`src/rtl/kalman_timer_pkg.sv`:
```
// rtl/kalman_timer_pkg.sv - shared types, mode constants and priority helper for the Kalman phase timer
package kalman_timer_pkg;

    typedef enum logic [1:0] {KT_IDLE, KT_RUN, KT_DONE} kt_state_t;

    localparam int KT_MODE_ROLL  = 0;
    localparam int KT_MODE_PITCH = 1;
    localparam int KT_MODE_YAW   = 2;

    // Lowest set bit index of vec; 0 when vec is empty (callers only use it when non-empty).
    function automatic int unsigned kt_prio_first(input logic [31:0] vec);
        int unsigned idx;
        idx = 0;
        for (int i = 31; i >= 0; i--) begin
            if (vec[i]) idx = i;
        end
        return idx;
    endfunction

endpackage

```
`src/rtl/kt_run_counter.sv`:
```
// rtl/kt_run_counter.sv - run-length latch and elapsed-cycle counter with last-cycle flag
module kt_run_counter #(
    parameter int CNT_W = 8
) (
    input  logic             clk,
    input  logic             rst,
    input  logic             clear,
    input  logic             load,
    input  logic             enable,
    input  logic [CNT_W-1:0] len_in,
    output logic [CNT_W-1:0] count,
    output logic             last
);

    logic [CNT_W-1:0] len_q;

    // Latch the run length on load (0 behaves as 1) and count elapsed run cycles.
    always_ff @(posedge clk) begin
        if (rst || clear) begin
            len_q <= CNT_W'(1);
            count <= '0;
        end else if (load) begin
            len_q <= (len_in == '0) ? CNT_W'(1) : len_in;
            count <= '0;
        end else if (enable) begin
            count <= count + CNT_W'(1);
        end
    end

    assign last = (count == (len_q - CNT_W'(1)));

endmodule

```
`src/rtl/kalman_phase_timer.sv`:
```
// rtl/kalman_phase_timer.sv - multi-mode phase timer top; optional overrun detection via KALMAN_TIMER_OVERRUN_EN
module kalman_phase_timer
    import kalman_timer_pkg::*;
#(
    parameter int NUM_MODES = 3,
    parameter int CNT_W     = 8,
    parameter int MODE_W    = $clog2(NUM_MODES)
) (
    input  logic                       clk,
    input  logic                       rst,
    input  logic                       clear,
    input  logic [NUM_MODES-1:0]       req,
    input  logic [NUM_MODES*CNT_W-1:0] cfg_len,
    output logic                       busy,
    output logic [MODE_W-1:0]          active_mode,
    output logic [CNT_W-1:0]           count_out,
    output logic [NUM_MODES-1:0]       pending,
    output logic                       kalman_done,
    output logic [MODE_W-1:0]          done_mode,
    output logic                       overrun
);

    kt_state_t              state, state_n;
    logic [NUM_MODES-1:0]   pending_q, pending_n, req_all;
    logic                   grant;
    logic                   last;
    logic [MODE_W-1:0]      winner, active_q;
    logic [CNT_W-1:0]       len_sel;

    assign req_all = pending_q | req;
    assign winner  = MODE_W'(kt_prio_first(32'(req_all)));
    assign len_sel = cfg_len[int'(winner)*CNT_W +: CNT_W];

    // State register; clear aborts everything back to idle.
    always_ff @(posedge clk) begin
        if (rst || clear) state <= KT_IDLE;
        else              state <= state_n;
    end

    // Next-state and grant decision.
    always_comb begin
        state_n = state;
        grant   = 1'b0;
        case (state)
            KT_IDLE: begin
                if (req_all != '0) begin
                    grant   = 1'b1;
                    state_n = KT_RUN;
                end
            end
            KT_RUN: begin
                if (last) state_n = KT_DONE;
            end
            KT_DONE: begin
                if (pending_q != '0) begin
                    grant   = 1'b1;
                    state_n = KT_RUN;
                end else begin
                    state_n = KT_IDLE;
                end
            end
            default: state_n = KT_IDLE;
        endcase
    end

    // New requests accumulate; the granted mode's bit (including a same-cycle req) is consumed.
    always_comb begin
        pending_n = req_all;
        if (grant) pending_n[winner] = 1'b0;
    end

    // Pending bitmap register.
    always_ff @(posedge clk) begin
        if (rst || clear) pending_q <= '0;
        else              pending_q <= pending_n;
    end

    // Active mode follows each grant and is only forgotten on reset.
    always_ff @(posedge clk) begin
        if (rst)                  active_q <= '0;
        else if (grant && !clear) active_q <= winner;
    end

    kt_run_counter #(.CNT_W(CNT_W)) u_run_counter (
        .clk    (clk),
        .rst    (rst),
        .clear  (clear),
        .load   (grant),
        .enable ((state == KT_RUN) && !last),
        .len_in (len_sel),
        .count  (count_out),
        .last   (last)
    );

`ifdef KALMAN_TIMER_OVERRUN_EN
    logic overrun_q;

    // Sticky flag: a request arrived for a mode that was already pending.
    always_ff @(posedge clk) begin
        if (rst || clear)            overrun_q <= 1'b0;
        else if ((req & pending_q) != '0) overrun_q <= 1'b1;
    end

    assign overrun = overrun_q;
`else
    assign overrun = 1'b0;
`endif

    assign busy        = (state != KT_IDLE);
    assign active_mode = active_q;
    assign pending     = pending_q;
    assign kalman_done = (state == KT_DONE) && !clear;
    assign done_mode   = kalman_done ? active_q : '0;

endmodule

```
`config.mk`:
```
export PLATFORM = asap7
export DESIGN_NAME = kalman_phase_timer
export DESIGN_NICKNAME = d
export VERILOG_FILES = /design/src/rtl/kalman_timer_pkg.sv /design/src/rtl/kt_run_counter.sv /design/src/rtl/kalman_phase_timer.sv
export SDC_FILE = /design/constraint.sdc
export NUM_CORES = 1
export LEC_CHECK = 0
export BUFFER_PORTS_ARGS = -buffer_cell BUFx4_ASAP7_75t_R
export CAP_MARGIN = 40
export CORE_ASPECT_RATIO = 1.25
export CORE_MARGIN = 3
export CORE_UTILIZATION = 50
export CORNER = WC
export CTS_BUF_LIST = BUFx4_ASAP7_75t_R
export CTS_CLUSTER_DIAMETER = 30
export DETAILED_ROUTE_END_ITERATION = 10
export PLACE_DENSITY = 0.76
export SLEW_MARGIN = 20
export SYNTH_ARGS = -nofsm -noshare
export SYNTH_HDL_FRONTEND = slang
export SYNTH_SLANG_ARGS = --single-unit
```
`constraint.sdc`:
```
# times in ps, capacitances in fF
create_clock -name clk -period 1198 [get_ports clk]
set_clock_uncertainty 20 [all_clocks]
set_input_delay 179.7 -clock clk [delete_from_list [all_inputs] [get_ports clk]]
set_output_delay 179.7 -clock clk [all_outputs]
set_load 2 [all_outputs]
```
==> out/metrics.cfg, run 1 <==
[clock_network]
cts_tree=built
cts_sinks=23
cts_resized=0
clk_latency_ps=76
hold_buffers=0
numCtsBuffers=3
h-tree-depth=1
postCtsSetupRepairBufs=0
path_clk_slew_ps=38
cts_buffer_depth=2
root_buffer=BUFx4

[floorplanning]
dieWidth_um=12.12
fp.coreArea_um2=44.09
rows=27
top_level_ports=48
start_util=0.5304
die_h_um=13.65
die_area_um2=165.3

[yosys]
ys_ff_latch=23
synth.top_cell.area_share=0.2868
syn_area_um2=23.39
yosysWarnings=1
synth_cell_types=34
async_reset_ff_frac=0
syn_inst=199
yosysSeqAreaShare=0.2868
syn_nets=229
syn_avg_cell_area_um2=0.1175
ys_top_cells_by_area=DFFHQNx1 (29%), OA211x2 (6.0%), INVx1 (5.4%), AND2x2 (5.2%), XOR2x2 (4.8%)
ys.flop_type=DFFHQNx1
synth_top_area_cell=DFFHQNx1

[power_and_ir_drop]
leakagePower_nw=393.2
power_density_nw_per_um2=1468
ir_drop_v=0.0004651

[final_layout]
final_cells=284
syn_to_final_growth_pct=21.57
n_antenna_cell=0
nets=261
drive_gt1_frac=0.4522

[setup_path]
crit_fanout=4
crit_start=state[0]
crit_arrival_ps=343
start_kind=flip-flop
crit_buf_inv=2
r2r_setup_slack_ps=683
cpMaxStageDelayCell=DFFHQNx1
r2r-start=u_run_counter.len_q[1]
critPathCaptureType=primary output
cp.required_ps=998
cpLargestDelayFamily=flip-flops
cp_slowest_stage_delay_ps=101
cp_cell_sequence=INVx1, OR3x1, NOR2x1, BUFx4
critPathKind=reg2out

[timing]
slew_headroom=0.5828
period_minus_slack_ps=542.9
finalSetupTns_ps=0
final_hold_viol_count=0
setup_viol_count_final=0
max_freq_mhz=1842
fin_crit_sh=0.4532
report.final.slew_viol_count=0
tightestPinTransition_ps=133.5
rsz0062_at_grt=no

[detailed_routing]
m4WireLength_um=85
drt-total-wl_um=494
ant_nets=0
route.m3.wl_um=215
drc_errors=0
wl_per_cell_um=1.739
vias=1658
wirelength_m2_um=152
firstDrtPassIters=3
via_per_inst=5.838
first_iter_violations=22

[place]
globalplace.congestion=0.4877
io_buffers=46
dp.cells=280
dpl.hpwl_um=435.7

[global_routing]
grt_overflow=0
grt_pass1_wl_um=790
grt_max_degree=18
grt_pass1_vias=1727
track_usage=0.03732

[flow_run]
maxCapViolCount=0

[outcome]
status=complete, no violations

[hold_path]
min_from=u_run_counter.len_q[0]
hold_path_class=reg2reg

[Yosys cell counts (2+ instances only)]
library cell,instances
BUFx2,10
BUFx6f,2
OA211x2,12
OAI21x1,6
OA21x2,3
AND3x1,7
OR2x2,10
BUFx3,7
AO22x1,4
NOR2x1,5
INVx1,29
NOR3x1,2
AND4x1,3
AOI21x1,2
OR4x1,4
OR3x1,12
AO32x1,4
AND2x2,14
DFFHQNx1,23
AO21x1,11
NAND2x1,8
XNOR2x2,3
XOR2x2,7
[layout make-up]
cell class / instances / area, µm²
clock buffer: 4 / 0.4082
sequential: 23 / 6.707
fill: 268 / 15.66
inverter: 30 / 1.327
tie: 1 / 0.04374
timing repair buffer: 46 / 4.695
multi-input combinational: 126 / 13.68
tap: 54 / 1.575
[final timing paths]
path	to	cells after the start
worst max-delay path	done_mode[0]	4
worst min-delay path	u_run_counter.len_q[0]	1
worst max register to register	u_run_counter.count[0]	7
worst min register to register	u_run_counter.len_q[0]	1
[metal layers]
layer,share of wire,up-vias,GRT usage
M6,0,0,0
M7,0,-,0
M1,-,722,-
M2,0.31,838,0.05507
M3,0.44,70,0.07114
M5,0.083,0,0.02066
M4,0.17,28,0.03837
[placed cells by master, fill, tap and decap left out]
cell / netlist / final
AO211x2: 1 / 1
XOR2x2: 7 / 7
INVx1: 29 / 29
AOI21x1: 2 / 2
AO21x1: 11 / 11
AOI22x1: 1 / 1
OR2x2: 10 / 10
OR5x1: 1 / 1
AND3x1: 7 / 7
OA21x2: 3 / 3
BUFx4: 0 / 50
NAND3x1: 1 / 1
OA31x2: 1 / 1
OA211x2: 12 / 12
AND2x2: 14 / 14
XNOR2x1: 1 / 1
NOR3x1: 2 / 2
NOR2x1: 5 / 5
NAND2x1: 8 / 8
XNOR2x2: 3 / 3
AO22x1: 4 / 4
AO31x2: 1 / 1
OR3x1: 12 / 12
INVx2: 1 / 1
OAI21x1: 6 / 6
AO32x1: 4 / 4
DFFHQNx1: 23 / 23
AND5x1: 1 / 1
TIELOx1: 1 / 1
AND4x1: 3 / 3
OR4x1: 4 / 4
AND2x4: 1 / 1
[worst reg2reg max path: cells and delay by family (launching register included)]
kind,cells,stage delay [ps]
and+or+nand+nor,3,144
AOI/OAI and AO/OA,2,122
DFF,1,117
xor gates and xnor gates,2,98
[logic make-up (layout without fill, tap and decap cells)]
family          count (synthesis)  count (layout)  share of synthesized area
compound gates                 46              46                     0.2319
xor+xnor                       11              11                    0.07606
buf+inv                        49              80                     0.1266
flops                          23              23                     0.2868
other cells                     1               1                   0.001870
simple gates                   69              69                     0.2768
[per-stage QoR]
step | instance area [µm²] | total power, mW | hold WS, ps | util | setup slack (ps)
2_1_floorplan | 23.39 | 0.02973 | 67.38 | - | 656.5
3_3_place_gp | 28.02 | 0.03238 | 72.88 | 0.6356 | 611.9
3_5_place_dp | 28.02 | 0.03243 | 73.24 | 0.6356 | 607.9
4_1_cts | 28.43 | 0.04189 | 73.38 | 0.6448 | 654.6
5_1_grt | 28.43 | 0.04319 | 77.52 | 0.6448 | 641.6
6_report | 28.43 | 0.04173 | 73.87 | 0.6448 | 655.1
[power by group]
group	switching (mW)	total, mW	leakage, nW	internal [mW]
registers	0.000874	0.0197	60.7	0.0188
logic	0.00492	0.0119	326	0.00670
clock network	0.00538	0.0101	6.60	0.00471
[flip-flops by register name (all words and copies together), names as in the netlist]
| signal | cells |
|---|---|
| state | 2 |
| pending | 3 |
| active_mode | 2 |
| u_run_counter.len_q | 8 |
| u_run_counter.count | 8 |
Note: power is estimated with default switching activity, not from simulation.
==> run 2: changes to the inputs <==
--- a/config.mk
+++ b/config.mk
@@ -5,6 +5,7 @@
 export SDC_FILE = /design/constraint.sdc
 export NUM_CORES = 1
 export LEC_CHECK = 0
+export ABC_AREA = 1
 export BUFFER_PORTS_ARGS = -buffer_cell BUFx4_ASAP7_75t_R
 export CAP_MARGIN = 40
 export CORE_ASPECT_RATIO = 1.25
@@ -14,7 +15,7 @@
 export CTS_BUF_LIST = BUFx4_ASAP7_75t_R
 export CTS_CLUSTER_DIAMETER = 30
 export DETAILED_ROUTE_END_ITERATION = 10
-export PLACE_DENSITY = 0.76
+export PLACE_DENSITY = 0.78
 export SLEW_MARGIN = 20
 export SYNTH_ARGS = -nofsm -noshare
 export SYNTH_HDL_FRONTEND = slang
==> constraint.sdc (replaced) <==
# times in ps, capacitances in fF
create_clock -name clk -period 450 [get_ports clk]
set_clock_uncertainty 20 [all_clocks]
set_input_delay 67.5 -clock clk [delete_from_list [all_inputs] [get_ports clk]]
set_output_delay 67.5 -clock clk [all_outputs]
set_load 2 [all_outputs]
==> run 2 against run 1 <==
Net effect:
- the flow now finishes with violations (setup timing)
- first-iteration DRC count increased by 82%
- routed wire length is 4.7% higher
- core utilization rose by 5.6 points
- critical path type is now reg2reg
- hold slack got worse by 64 ps
- via count is 11% higher
- synthesized cell count increased by 9.5%
==> out/metrics.cfg, run 2 <==
[global_routing]
groute.layer.m2.usage=0.05945
grt_overflow=0
grt-busiest-layer=M3
grt_max_degree=18
grt_pass1_vias=1882
grt_pass1_wl_um=851
track_usage=0.03759
m3_usage=0.07503
m4_usage=0.03940

[floorplanning]
die_h_um=14.03
dieWidth_um=12.43
top_level_ports=48
die_area_um2=174.4
start_util=0.5360
rows=28
fp.coreArea_um2=48.17

[clock_network]
path_clk_slew_ps=38
cts_sinks=23
clk_latency_ps=76
cts_tree=built
h-tree-depth=1
cts_resized=0
numCtsBuffers=3
cts_buffer_depth=2
root_buffer=BUFx4

[yosys]
synth_cell_types=28
syn_area_um2=25.82
ys_top_cells_by_area=DFFHQNx1 (26%), NAND2x1 (9.5%), AOI21x1 (8.1%), OAI21x1 (8.1%), XOR2x2 (8.1%)
yosysSeqAreaShare=0.2597
yosys-top-cells-count=INVx1 (28), NAND2x1 (28), DFFHQNx1 (23), NOR2x1 (23)
syn_inst=218
yosysWarnings=1
ys.flop_type=DFFHQNx1
syn_avg_cell_area_um2=0.1184
async_reset_ff_frac=0
syn_nets=248
ys_ff_latch=23
synth_top_area_cell=DFFHQNx1
synth.top_cell.area_share=0.2597

[timing]
fin_crit_sh=1.004
rsz0062_at_grt=yes
tightestPinTransition_ps=90.86
report.final.slew_viol_count=0
max_freq_mhz=2214
period_minus_slack_ps=451.8
fin_hold_ws_ps=9.941
final_hold_viol_count=0
finalWorstSetupSlack_ps=-1.765
setup_viol_count_final=3
slew_headroom=0.7161

[setup_path]
critPathCaptureType=flip-flop
r2r-start=u_run_counter.len_q[2]
rr_worst_depth=12
crit_path_end=u_run_counter.count[1]
cp_cell_sequence=NAND2x1, NOR2x1, NAND2x1, INVx2, OAI21x1, NAND2x1, OAI21x1, NOR2x1, AOI21x1, BUFx6f, NAND2x1, AOI21x1
worst_path_most_repeated_cell=NAND2x1
cp.required_ps=486
r2r_setup_slack_ps=-2
crit_start=u_run_counter.len_q[2]
start_kind=flip-flop
cp_slowest_stage_delay_ps=100
crit_arrival_ps=488
critPathKind=reg2reg
crit_fanout=9
regToRegEndpoint=u_run_counter.count[1]
cpMaxStageDelayCell=DFFHQNx1

[final_layout]
drive_gt1_frac=0.3879
layout_common_cells=BUFx4 (50), INVx1 (28), NAND2x1 (28)
design_area_um2=33.74
n_antenna_cell=0
final_common_cell=BUFx4
post-route-util=0.7004
nets=312
syn_to_final_growth_pct=30.66

[detailed_routing]
vias=1834
via_per_inst=5.442
drt-total-wl_um=517
drc_errors=0
wl_per_cell_um=1.534
ant_nets=0
first_iter_violations=40
firstDrtPassIters=2

[place]
dpl_cell_area_um2=33.02
globalplace.congestion=0.5006
dpl.hpwl_um=471.9
io_buffers=46

[power_and_ir_drop]
ir_drop_v=0.001295
power_density_nw_per_um2=3666
leakagePower_nw=445.4
total_power_mw=0.1237

[flow_run]
maxCapViolCount=0

[outcome]
violations=setup timing
status=complete, but fails checks

[hold_path]
hold_path_class=in2reg

-- run 2: cell count changes after synthesis, sizes merged, moves of 7 or more --
| cell | change |
|---|---|
| OA211 | -10 |
| NAND2 | +26 |
| NOR2 | +18 |
| BUF | -12 |
| OAI21 | +12 |
| OR3 | -11 |
| XOR2 | +7 |
| OR2 | -9 |
| OAI22 | +7 |
| AND2 | -9 |
| AOI21 | +16 |
-- run 2: where the power goes --
part           switching (mW)  internal, mW  leakage [nW]
clock                  0.0144        0.0125          6.60
sequential            0.00180        0.0500          60.8
combinational          0.0234        0.0212           378
total                  0.0395        0.0837           445
-- run 2: logic make-up (layout without fill, tap and decap cells) --
kind of cell,count (synthesis),count (layout),synth area share
and+or+nand+nor,76,76,0.2857
AOI/OAI and AO/OA,62,62,0.2761
buffers and inverters,42,105,0.08922
DFF,23,23,0.2597
xor gates and xnor gates,14,14,0.08752
other,1,1,0.001694
-- run 2: worst min-delay path by stage --
| stage | endpoint | from | slack (ps) | depth (start not counted) |
|---|---|---|---|---|
| finish | active_mode[1] | rst | 10 | 3 |
| global route | active_mode[0] | rst | 9 | 3 |
| floorplan | active_mode[1] | active_mode[1] | 56 | 1 |
| CTS | active_mode[1] | rst | 9 | 3 |
| detailed placement | active_mode[1] | active_mode[1] | 60 | 1 |
| global placement | active_mode[1] | active_mode[1] | 58 | 1 |
-- run 2: repair_timing --
action / 4_1_cts / 5_1_grt
pin swaps: 1 / 1
endpoints found under the hold margin: 0 / 0
hold buffers: 0 / 0
setup buffers: 0 / 3
endpoints found under the setup margin: 9 / 10
-- run 2: cell type report --
| type | count | area (µm²) |
|---|---|---|
| fill | 269 | 14.43 |
| clock buffer | 4 | 0.4082 |
| multi-input combinational | 152 | 16.77 |
| inverter | 35 | 1.648 |
| tap | 56 | 1.633 |
| timing repair buffer | 66 | 6.532 |
| sequential | 23 | 6.707 |
| tie | 1 | 0.04374 |
-- run 2: through the flow --
stage               worst slack (ps)  TNS, ps  std cells
floorplan                     -28.35   -232.1        218
global placement               5.760        0        330
detailed placement            -4.151   -30.58        330
CTS                           -6.089   -35.56        334
global route                  -25.98   -211.6        337
finish                        -1.765   -4.356        337
-- run 2: worst max-delay path, delay by kind of cell (launching register included) --
kind / cells / cell delay, ps
buffers and inverters: 2 / 56
and+or+nand+nor: 6 / 177
AOI/OAI and AO/OA: 4 / 78
DFF: 1 / 100
-- run 2: metal layers --
metal / vias to the layer above / wire length, µm
M2: 917 / 158
M4: 23 / 98
M5: 0 / 21
M6: 0 / 0
M7: - / 0
M1: 820 / -
M3: 74 / 239
